<file path="src/rtl/decode_queue_pkg.sv">
// Shared fetch/decode pipeline definitions: the packed queue entry, the NOP
// bubble instruction and small helpers for building entries.
package decode_queue_pkg;

    // addi x0, x0, 0 -- what decode sees when no real instruction is available
    localparam logic [31:0] NOP_INSTR = 32'h0000_0013;

    // All fetch payload fields travel as one word so they can never drift
    // apart between entries.
    typedef struct packed {
        logic [31:0] pc;
        logic [31:0] instr;
        logic        pc_src_pred;
        logic [31:0] pc_plus4;
        logic [31:0] pred_pc_target;
    } dq_entry_t;

    // Entry presented to decode while the queue is empty
    function automatic dq_entry_t dq_bubble();
        dq_entry_t b;
        b       = '0;
        b.instr = NOP_INSTR;
        return b;
    endfunction

    // Assemble an entry from the individual fetch fields
    function automatic dq_entry_t dq_pack(
        input logic [31:0] pc,
        input logic [31:0] instr,
        input logic        pc_src_pred,
        input logic [31:0] pc_plus4,
        input logic [31:0] pred_pc_target
    );
        dq_entry_t e;
        e.pc             = pc;
        e.instr          = instr;
        e.pc_src_pred    = pc_src_pred;
        e.pc_plus4       = pc_plus4;
        e.pred_pc_target = pred_pc_target;
        return e;
    endfunction

endpackage

</file>
<file path="src/rtl/decode_queue.sv">
// Fetch-to-decode instruction queue. Entries are written at the write pointer
// and presented from the read pointer with no fall-through path: a pushed
// entry becomes visible one cycle later. Flush and reset clear only the
// pointers and occupancy; the storage array keeps its stale contents.
// DEPTH must be a power of two in 2..16 so the pointers wrap naturally.
module decode_queue
    import decode_queue_pkg::*;
#(
    parameter int DEPTH           = 4,
    parameter int ALMOST_FULL_LVL = DEPTH - 1
) (
    input  logic                   clk_i,
    input  logic                   reset_i,
    input  logic                   flush_i,

    input  logic                   valid_f_i,
    output logic                   ready_f_o,
    input  logic [31:0]            instr_f_i,
    input  logic [31:0]            pc_f_i,
    input  logic [31:0]            pc_plus4_f_i,
    input  logic [31:0]            pred_pc_target_f_i,
    input  logic                   pc_src_pred_f_i,

    output logic                   valid_d_o,
    input  logic                   ready_d_i,
    output logic [31:0]            instr_d_o,
    output logic [31:0]            pc_d_o,
    output logic [31:0]            pc_plus4_d_o,
    output logic [31:0]            pred_pc_target_d_o,
    output logic                   pc_src_pred_d_o,

    output logic [$clog2(DEPTH):0] count_o,
    output logic                   almost_full_o
);

    localparam int PTR_W = $clog2(DEPTH);
    localparam int CNT_W = PTR_W + 1;

    localparam logic [CNT_W-1:0] FULL_CNT = CNT_W'(DEPTH);
    localparam logic [CNT_W-1:0] AF_CNT   = CNT_W'(ALMOST_FULL_LVL);

    dq_entry_t              mem [DEPTH];
    dq_entry_t              wr_entry;
    dq_entry_t              head;

    logic [PTR_W-1:0]       wr_ptr;
    logic [PTR_W-1:0]       rd_ptr;
    logic [CNT_W-1:0]       count;

    logic                   push;
    logic                   pop;

    // Occupancy update: a simultaneous push and pop leaves it unchanged
    function automatic logic [CNT_W-1:0] next_count(
        input logic [CNT_W-1:0] cur,
        input logic             inc,
        input logic             dec
    );
        case ({inc, dec})
            2'b10:   return cur + CNT_W'(1);
            2'b01:   return cur - CNT_W'(1);
            default: return cur;
        endcase
    endfunction

    // Handshake status is derived purely from the registered occupancy
    always_comb begin
        ready_f_o     = (count < FULL_CNT);
        valid_d_o     = (count != '0);
        almost_full_o = (count >= AF_CNT);
        count_o       = count;
    end

    // Flush overrides both handshakes; a full queue refuses pushes even
    // when the head is leaving in the same cycle
    always_comb begin
        push = valid_f_i && ready_f_o && !flush_i;
        pop  = valid_d_o && ready_d_i && !flush_i;
    end

    // Pack the incoming fetch fields into one storage word
    always_comb begin
        wr_entry = dq_pack(pc_f_i, instr_f_i, pc_src_pred_f_i,
                           pc_plus4_f_i, pred_pc_target_f_i);
    end

    // Pointer and occupancy control; reset acts immediately, flush on the edge
    always_ff @(posedge clk_i or posedge reset_i) begin
        if (reset_i) begin
            wr_ptr <= '0;
            rd_ptr <= '0;
            count  <= '0;
        end else if (flush_i) begin
            wr_ptr <= '0;
            rd_ptr <= '0;
            count  <= '0;
        end else begin
            if (push) begin
                wr_ptr <= wr_ptr + PTR_W'(1);
            end
            if (pop) begin
                rd_ptr <= rd_ptr + PTR_W'(1);
            end
            count <= next_count(count, push, pop);
        end
    end

    // Entry storage, deliberately left out of reset and flush
    always_ff @(posedge clk_i) begin
        if (push) begin
            mem[wr_ptr] <= wr_entry;
        end
    end

    // Head selection: the stored entry when valid, otherwise a NOP bubble
    always_comb begin
        head = dq_bubble();
        if (valid_d_o) begin
            head = mem[rd_ptr];
        end
    end

    // Unpack the head entry onto the decode-side ports
    always_comb begin
        instr_d_o          = head.instr;
        pc_d_o             = head.pc;
        pc_plus4_d_o       = head.pc_plus4;
        pred_pc_target_d_o = head.pred_pc_target;
        pc_src_pred_d_o    = head.pc_src_pred;
    end

endmodule
</file>
<file path="config.mk">
export PLATFORM = asap7
export DESIGN_NAME = decode_queue
export DESIGN_NICKNAME = d
export VERILOG_FILES = /design/src/rtl/decode_queue_pkg.sv /design/src/rtl/decode_queue.sv
export SDC_FILE = /design/constraint.sdc
export NUM_CORES = 1
export LEC_CHECK = 0
export BUFFER_PORTS_ARGS = -buffer_cell BUFx4_ASAP7_75t_R
export CORE_UTILIZATION = 25
export CORNER = TC
export DETAILED_ROUTE_END_ITERATION = 10
export MAX_ROUTING_LAYER = M5
export PLACE_DENSITY = 0.5
export SLEW_MARGIN = 10
export SYNTH_ARGS = -nofsm -noshare
export SYNTH_HDL_FRONTEND = slang
export SYNTH_SLANG_ARGS = --single-unit
</file>
<file path="constraint.sdc">
# times in ps, capacitances in fF
create_clock -name clk_i -period 780 [get_ports clk_i]
set_input_delay 156 -clock clk_i [delete_from_list [all_inputs] [get_ports clk_i]]
set_output_delay 156 -clock clk_i [all_outputs]
set_load 1 [all_outputs]
</file>
* Yosys cells after proc, flatten, opt, wreduce, memory -nomap -nowiden
Memories as Yosys holds them, arrays and structs flattened.
Cells that the tools add are included.
** Word-level totals
- Word-level logic and storage cells :: 30
- Memories :: 1
- Bits in writable memories :: 516
- Register bits :: 7
- Output and inout port bits :: 135
** Memory list
- mem :: words 4, width 129, rd ports 1, clocked after Yosys merged registers in 0, write ports 1, RTL line decode_queue.sv:42 : dq_entry_t mem [DEPTH];
** Cells by class
- Add/sub/neg operators :: 4
- Reduce and logical (&&, ||, !) cells :: 9
- Muxes and demuxes :: 9
- Magnitude comparators :: 2
- Equal/unequal tests :: 2
** Operator list (number)
- 129-bit two-way mux :: 1
- 2-bit two-way mux :: 4
- 3-bit one-hot mux with 2 select lines :: 1
- 3-bit nonzero test :: 2
- 2-bit by 1-bit adder with 2-bit output, second input constant :: 2
- 1-bit logical AND :: 4
- 2-bit nonzero test :: 2
- 3-bit by 1-bit adder with 3-bit output, second input constant :: 1
- 3-bit by 2-bit greater-or-equal comparator with 1-bit output, second input constant :: 1
- 3-bit < comparator, second input constant :: 1
- 3-bit two-way mux :: 1
- 3-bit by 1-bit subtractor with 3-bit output, second input constant :: 1
- 2-bit by 1-bit equality test with 1-bit output, second input constant :: 1
- 2-bit equality test, second input constant :: 1
- 1-bit two-way mux :: 2
- 1-bit zero test :: 1

* Depth between registers and ports, before layout
Gate-level depths: netlist of the first run.
- Depth in word-level cells :: 6
- Depth in mapped cells :: 7

* Least setup slack after synthesis of the first run
No wires, ideal clock.
- Kind :: register to output
- Start point :: register count[2] (netlist: count_o[2])
- End point :: output instr_d_o[16]
- Arrival :: 238.5 ps
- Setup slack :: 385.5 ps
- Buffers on the path :: 4
- Cell stages (with the launch flop) :: 8
- Required time :: 624.0 ps
- Cell sequence :: DFFASRHQNx1 -> BUFx3 -> AND3x1 -> INVx1 -> BUFx3 -> BUFx4f -> BUFx3 -> OA21x2
** On the way
- Longest elaborated chain between the ends :: 2
** Ends and longest elaborated chain
- start: declaration :: RTL line decode_queue.sv:48 : logic [CNT_W-1:0] count;
- start signal: assignment :: RTL line decode_queue.sv:104 : count <= next_count(count, push, pop);
- 3-bit nonzero test :: RTL line decode_queue.sv:69 : valid_d_o = (count != '0);
- 129-bit two-way mux :: RTL line decode_queue.sv:118 : if (valid_d_o) begin
- end: declaration :: RTL line decode_queue.sv:26 : output logic [31:0] instr_d_o,
Every way passes these cells.

* Worst setup path after layout of the first run
- Start point :: register count[2] (netlist: count_o[2])
- End point :: output pred_pc_target_d_o[29]
** On the way
- Longest elaborated chain between the ends :: 2
** Ends and longest elaborated chain
- 3-bit nonzero test :: RTL line decode_queue.sv:69
- 129-bit two-way mux :: RTL line decode_queue.sv:118
- end: declaration :: RTL line decode_queue.sv:29 : output logic [31:0] pred_pc_target_d_o,
Every way passes these cells.

==> impl_results.md, run 1 <==
- Grt total ovfl: 0
- Seq/Total Area, Yosys: 43.6%
- Run status: finished clean
- DR vias/cell: 6.86
- H-tree lvl count: 2
- Post-CTS Setup Repair Bufs: 0
- Port bufs: 268
- Starting Density: 25.2%
- Clock Sinks: 523
- Worst Hold Class: flop to flop
- Final min period: 661 ps
- Clock tree buffer depth: 3
- Area growth from synthesis to layout: 9.31%
- Cells on worst reg2reg path: 4
- Initial DRC Count: 476
- RSZ-0062 raised after global routing: no
- Largest net degree at the start of global routing: 131
- Worst-Margin Slew: 236 ps
- Post-CTS Hold Buffers: 0
- # diodes: 0
- Core box area: 1390 sq um
- Final setup fails: 0
- Nets: 2987
- Post-DRT Antenna Nets: 0
- Total Routing Usage GR: 7.70%
- Crit path capture type: primary output
- Routability Congestion: 0.558
- Routed vias: 22.1k
- CTS tree: done
- CP arrival: 505 ps
- Critical Path RT: 624 ps
- CP max FO: 64
- Start point of the critical path: count_o[2]$_DFFE_PP0P_
- Fin. Hold Viols: 0
- Register bit total from synthesis: 523
- Root Buffer: BUFx8
- FP Rows: 138
- Worst Setup Start Kind: flop
- Synth unique cells: 25
- Clk Latency, worst-skew pair: 92 ps
- Period Utilization, post-route: 84.8%
- Routed wire length: 7.88 mm
- Post-Synthesis Cells: 2724
- Fmax: 1.51 GHz
- First-pass GRT wire length: 11.7 mm
- Die ar.: 1560 sq um
- Max VDD drop: 2070 uV
- Post-Route Setup TNS: 0 ps
- Reg2reg setup slack: 357 ps
- DR WL/cell: 2.45 um
- Post-cts gate resize count: 0
- Max_cap viols: 0
- Proportion of layout cells with a drive suffix above 1: 26.7%
- Die H: 39.5 um
- I/O pin count: 269
- Die W: 39.5 um
- Crit Reg-Reg Startpoint: count_o[2]$_DFFE_PP0P_
- CP Class: flop to primary output
- Dpl hpwl: 4.84 mm
- Ys Warns: 1
- Slew HR: 26.4%
- Reg-to-reg critical path endpoint: mem[2][13]$_DFFE_PP_
- Vias in the first global route: 20.0k
- Leakage power: 325 nW
- Post-DP Area: 368 sq um
- Average size of a mapped cell: 0.129 sq um
- Clk_skew: 6.50 ps
- CTS buffer count: 35
- PwrDens: 7670 nW/um^2
- Fin area: 384 sq um
- Clk slew on worst S/H paths: 15 ps
- FILL cells: 6304
- Cell Area, Synth: 351 sq um
- Max-slew violation count: 0
- Crit path to: pred_pc_target_d_o[29]
- DRC errors left: 0
- Drt pass-1 iters: 4
==> state kept, by name (all words and copies together), names as in the netlist <==
signal,count
count_o,3
wr_ptr,2
mem,516
rd_ptr,2
==> cell families after synthesis <==
group	synth area share, %
flops	43.6
xor+xnor	0.137
other cells	0.0125
compound gates	25.5
buf+inv	10.6
simple gates	20.2
==> report_power, final <==
| part | switching (mW) | internal, mW | leakage, nW |
|---|---|---|---|
| logic | 0.312 | 0.480 | 182 |
| clock network | 0.303 | 0.406 | 23.8 |
| registers | 0.198 | 1.24 | 119 |
==> placed cells by master (no fill, tap or decap), types with 7 or more instances in the layout <==
master,n
BUFx4f,8
DFFASRHQNx1,7
NAND2x1,262
BUFx6f,10
OA211x2,259
BUFx10,8
DFFHQNx1,516
AO21x1,520
OA21x2,131
TIEHIx1,7
BUFx4,268
BUFx3,17
INVx1,266
NOR2x1,517
BUFx16f,32
==> critical path, cell delays in order (launching register included) <==
cell and delay [ps]:
DFFASRHQNx1 95, AND3x1 61, INVx3 76, BUFx3 78, OA21x2 38, BUFx4 26
==> worst min-delay path by stage <==
| stage | start | endpoint | slack, ps | cells after the start |
|---|---|---|---|---|
| 2_1_floorplan | mem[1][100]$_DFFE_PP_ | mem[1][100]$_DFFE_PP_ | 69 | 2 |
| 3_3_place_gp | mem[1][92]$_DFFE_PP_ | mem[1][92]$_DFFE_PP_ | 72 | 2 |
| 3_5_place_dp | mem[1][1]$_DFFE_PP_ | mem[1][1]$_DFFE_PP_ | 71 | 2 |
| 4_1_cts | mem[1][21]$_DFFE_PP_ | mem[1][21]$_DFFE_PP_ | 72 | 2 |
| 5_1_grt | mem[1][93]$_DFFE_PP_ | mem[1][93]$_DFFE_PP_ | 73 | 2 |
| 6_report | mem[1][23]$_DFFE_PP_ | mem[1][23]$_DFFE_PP_ | 72 | 2 |
==> layout make-up <==
| cell class | instances | area, sq um | area share [%] |
|---|---|---|---|
| timing repair buffer | 302 | 32.0 | 8.33 |
| tap | 346 | 10.1 | 2.63 |
| tie | 7 | 0.306 | 0.0798 |
| clock buffer | 58 | 15.1 | 3.94 |
| sequential | 523 | 153 | 39.9 |
| clock inverter | 4 | 0.612 | 0.160 |
| inverter | 269 | 11.9 | 3.09 |
| multi-input combinational | 1715 | 161 | 41.9 |
==> layer usage <==
| layer | wire length (um) | vias up | track usage, % |
|---|---|---|---|
| M5 | 260 | 0 | 1.34 |
| M3 | 3430 | 697 | 11.0 |
| M6 | 0 | 0 | - |
| M4 | 563 | 193 | 2.09 |
| M2 | 3630 | 12100 | 14.7 |
| M1 | - | 9160 | - |
| M7 | 0 | - | - |
==> through the flow <==
stage	total power [mW]	hold WS [ps]	instances	worst slack (ps)	utilization, %
4_1_cts	2.97	72.1	3223	100	27.5
2_1_floorplan	2.13	68.9	2730	385	-
3_3_place_gp	2.26	71.6	3161	217	26.4
3_5_place_dp	2.26	71.5	3161	210	26.4
5_1_grt	3.05	73.0	3224	75.8	27.5
6_report	2.94	71.8	3224	119	27.5
==> cells in the mapped netlist (all sizes together) <==
cell / count / area (sq um)
TIEHI: 1 / 0.0437
OR2: 2 / 0.175
AND3: 5 / 0.437
NAND2: 262 / 22.9
OA21: 131 / 13.4
AND2: 1 / 0.0875
BUF: 216 / 25.4
INV: 269 / 11.8
OR4: 1 / 0.102
AO21: 520 / 45.5
XNOR2: 3 / 0.481
DFFASRHQN: 7 / 2.65
NOR2: 517 / 45.2
OR3: 6 / 0.525
AO32: 1 / 0.117
AND5: 4 / 1.17
OA211: 259 / 30.2
DFFHQN: 516 / 150
AOI21: 2 / 0.233
NOR3: 1 / 0.160
Power figures use the tool's default switching activity.
==> inputs of run 2 (changes only) <==
--- a/config.mk
+++ b/config.mk
@@ -5,12 +5,13 @@
 export SDC_FILE = /design/constraint.sdc
 export NUM_CORES = 1
 export LEC_CHECK = 0
+export ABC_AREA = 1
 export BUFFER_PORTS_ARGS = -buffer_cell BUFx4_ASAP7_75t_R
 export CORE_UTILIZATION = 25
 export CORNER = TC
 export DETAILED_ROUTE_END_ITERATION = 10
 export MAX_ROUTING_LAYER = M5
-export PLACE_DENSITY = 0.5
+export PLACE_DENSITY = 0.52
 export SLEW_MARGIN = 10
 export SYNTH_ARGS = -nofsm -noshare
 export SYNTH_HDL_FRONTEND = slang
==> constraint.sdc (replaced) <==
# times in ps, capacitances in fF
create_clock -name clk_i -period 540 [get_ports clk_i]
set_input_delay 108 -clock clk_i [delete_from_list [all_inputs] [get_ports clk_i]]
set_output_delay 108 -clock clk_i [all_outputs]
set_load 1 [all_outputs]
==> run 2 against run 1 <==
  * The flow now finishes with violations (negative setup slack)
  * Wire length is 2.0% higher
  * Sequential power is 73% higher
  * Global-route usage is 0.52 points higher
  * Critical path depth is 1 higher
  * Synthesized cell count is 9.2% lower
  * Synthesized area is 5.0% lower
  * Sequential share of layout area is 1.7 points higher
  * Largest power group unchanged
  * Design area is 4.0% lower
==> impl_results.md, run 2 <==
- Run status: finished, violations left
- Failing checks: negative setup slack
- Clk_skew: 13.2 ps
- Fin. Hold Viols: 0
- Cells on worst reg2reg path: 8
- DR vias/cell: 7.19
- CP arrival: 452 ps
- Largest net degree at the start of global routing: 133
- Crit path top cell by count: AO21x1
- Max_cap viols: 0
- M2 Track Usage GR: 15.1%
- Leakage power: 316 nW
- Max reg flops: 516
- Drt pass-1 iters: 4
- Gr busiest metal: M2
- CP Class: flop to primary output
- Starting Density: 25.3%
- Critical-path top delay cell: DFFASRHQNx1
- Nets: 2766
- Seq/Total Area, Yosys: 45.9%
- Die ar.: 1480 sq um
- RSZ-0062 raised after global routing: yes
- Cell breakdown of the critical path: BUFx24 -> BUFx8 -> AO21x1 -> AO21x1 -> AOI21x1 -> BUFx4
- M2 Wirelength: 3.53 mm
- Die H: 38.5 um
- Clk Latency, worst-skew pair: 105 ps
- Post-Layout Cell Count: 2988
- Largest Register: mem
- Int Pwr: 3.88 mW
- Final setup fails: 30
- Async SR Flop Fraction: 1.34%
- Period Utilization, post-route: 104%
- Comb power frac: 40.6%
- Average size of a mapped cell: 0.135 sq um
- M3 usage: 12.6%
- Highest-count cells in the layout ignoring fill and taps: AO21x1 (1025), NOR2x1 (523), DFFHQNx1 (516)
- Port bufs: 268
- Net switching power: 1.80 mW
- Core box area: 1320 sq um
- Vias in the first global route: 20.1k
- Proportion of layout cells with a drive suffix above 1: 15.5%
- # diodes: 0
- Post-DRT Antenna Nets: 0
- Reg2reg setup slack: 173 ps
- Max VDD drop: 3200 uV
- Fin area: 368 sq um
- Synth area leaders: DFFHQNx1 (45%), AO21x1 (27%), NOR2x1 (14%)
- Reg-to-reg critical path endpoint: mem[1][9]$_DFFE_PP_
- Fmax: 1.78 GHz
- Worst Setup Start Kind: flop
- Dpl hpwl: 5.19 mm
- Placed Cells: 2930
- First-pass GRT wire length: 11.9 mm
- Critical Path RT: 432 ps
- Setup ws final: -20.5 ps
- M3 routed WL: 3.75 mm
- Worst-Margin Slew: 246 ps
- Worst Hold Class: input pin to flop
- Clock Sinks: 523
- Routability Congestion: 0.575
- Max-slew violation count: 0
- DRC errors left: 0
- Final min period: 560 ps
- I/O pin count: 269
- Initial DRC Count: 440
- Hold WS: 26.1 ps
- Cell Area, Synth: 334 sq um
- Clk slew on worst S/H paths: 21 ps
- Synth unique cells: 23
- Post-Synthesis Cells: 2473
- CTS tree: done
- Flop pwr share: 43.8%
- Util after Layout: 27.9%
- Slowest stage delay, CP: 80 ps
- Sw frac: 31.7%
- Post-DP Area: 353 sq um
- Crit path capture type: primary output
- PwrDens: 15400 nW/um^2
- Grt total ovfl: 0
- Slew HR: 23.0%
- Top-count cell post-synth: AO21x1
- Worst Hold Path EP: mem[0][122]$_DFFE_PP_
- Commonest cells in the synthesized netlist: AO21x1 (1025), NOR2x1 (523), DFFHQNx1 (516)
- Root Buffer: BUFx8
- Total Routing Usage GR: 8.22%
- CTS buffer count: 31
- Top-area cell type share of the netlist area: 45.1%
- Clock tree buffer depth: 3
- Area leader, netlist: DFFHQNx1
- Dpl ws: 118 ps
- Clock power share: 15.6%
- Routing usage on M4: 1.43%
- FP Rows: 134
- Hold depth: 2
- Post-Route Setup TNS: -287 ps
- M4 wire len: 429 um
- Die W: 38.5 um
- Final Total Pwr: 5.68 mW
- Routed vias: 21.5k
- FILL cells: 5826
- Routed wire length: 8.04 mm
- Most common cell after layout, fill and taps aside: AO21x1
- Register bit total from synthesis: 523
- Crit Reg-Reg Startpoint: count_o[2]$_DFFE_PP0P_
- Synth Flop Type: DFFHQNx1
- CP max FO: 96
- DR WL/cell: 2.69 um
- H-tree lvl count: 1
- Worst Hold Launch: pc_f_i[25]
- Ys Warns: 1
- Area growth from synthesis to layout: 10.4%
==> run 2: power by group through the flow <==
stage                     registers, mW  logic (mW)  clock network, mW
after global placement             2.53        2.29                  0
final                              2.49        2.30              0.887
after floorplan                    2.49        1.76                  0
after detailed placement           2.53        2.30                  0
after global routing               2.52        2.44              0.939
after CTS                          2.49        2.31              0.906
==> run 2: what timing repair did <==
item,4_1_cts,5_1_grt
cloned,0,3
gates resized for setup,1,29
setup endpoints to repair,11,67
pin swaps,0,16
hold buffers,0,0
setup buffers,0,1
==> run 2: per-layer routing <==
metal	vias to the layer above	part of all wire (%)
M5	0	4.1
M6	0	0
M2	11800	44
M7	-	0
M3	743	47
M4	249	5.3
M1	8699	-
==> run 2: how the worst max path moves through the flow <==
stage	cells past startpoint	slack, ps	end	start
floorplan	6	201	instr_d_o[10]	count_o[1]$_DFFE_PP0P_
global placement	6	122	pc_plus4_d_o[25]	rd_ptr[0]$_DFFE_PP0P_
detailed placement	6	118	pc_plus4_d_o[26]	rd_ptr[0]$_DFFE_PP0P_
CTS	6	2	pc_plus4_d_o[26]	rd_ptr[0]$_DFFE_PP0P_
global route	6	-38	pc_d_o[7]	rd_ptr[0]$_DFFE_PP0P_
finish	6	-20	pc_d_o[10]	rd_ptr[0]$_DFFE_PP0P_
==> run 2: final cells by class <==
| cell class | count | area, sq um | share of cell area [%] |
|---|---|---|---|
| clock inverter | 9 | 1.05 | 0.285 |
| multi-input combinational | 1718 | 155 | 42.0 |
| sequential | 523 | 153 | 41.6 |
| tap | 336 | 9.80 | 2.66 |
| tie | 7 | 0.306 | 0.0831 |
| timing repair buffer | 338 | 36.8 | 10.0 |
| inverter | 13 | 0.671 | 0.182 |
| clock buffer | 44 | 11.8 | 3.19 |
==> run 2: logic make-up (layout without fill, tap and decap cells) <==
group / count (synthesis) / after routing / share of synthesized area (%)
AOI/OAI and AO/OA: 1174 / 1174 / 32.0
and+or+nand+nor: 543 / 543 / 14.3
DFF: 523 / 523 / 45.9
buffers and inverters: 231 / 404 / 7.67
other: 1 / 7 / 0.0131
xor gates and xnor gates: 1 / 1 / 0.0481
==> run 2: critical path, delay by kind of cell (launching register included) <==
family,cells,cell delay [ps]
AO/OA/AOI/OAI,3,66
flip-flops,1,80
buffers and inverters,3,148
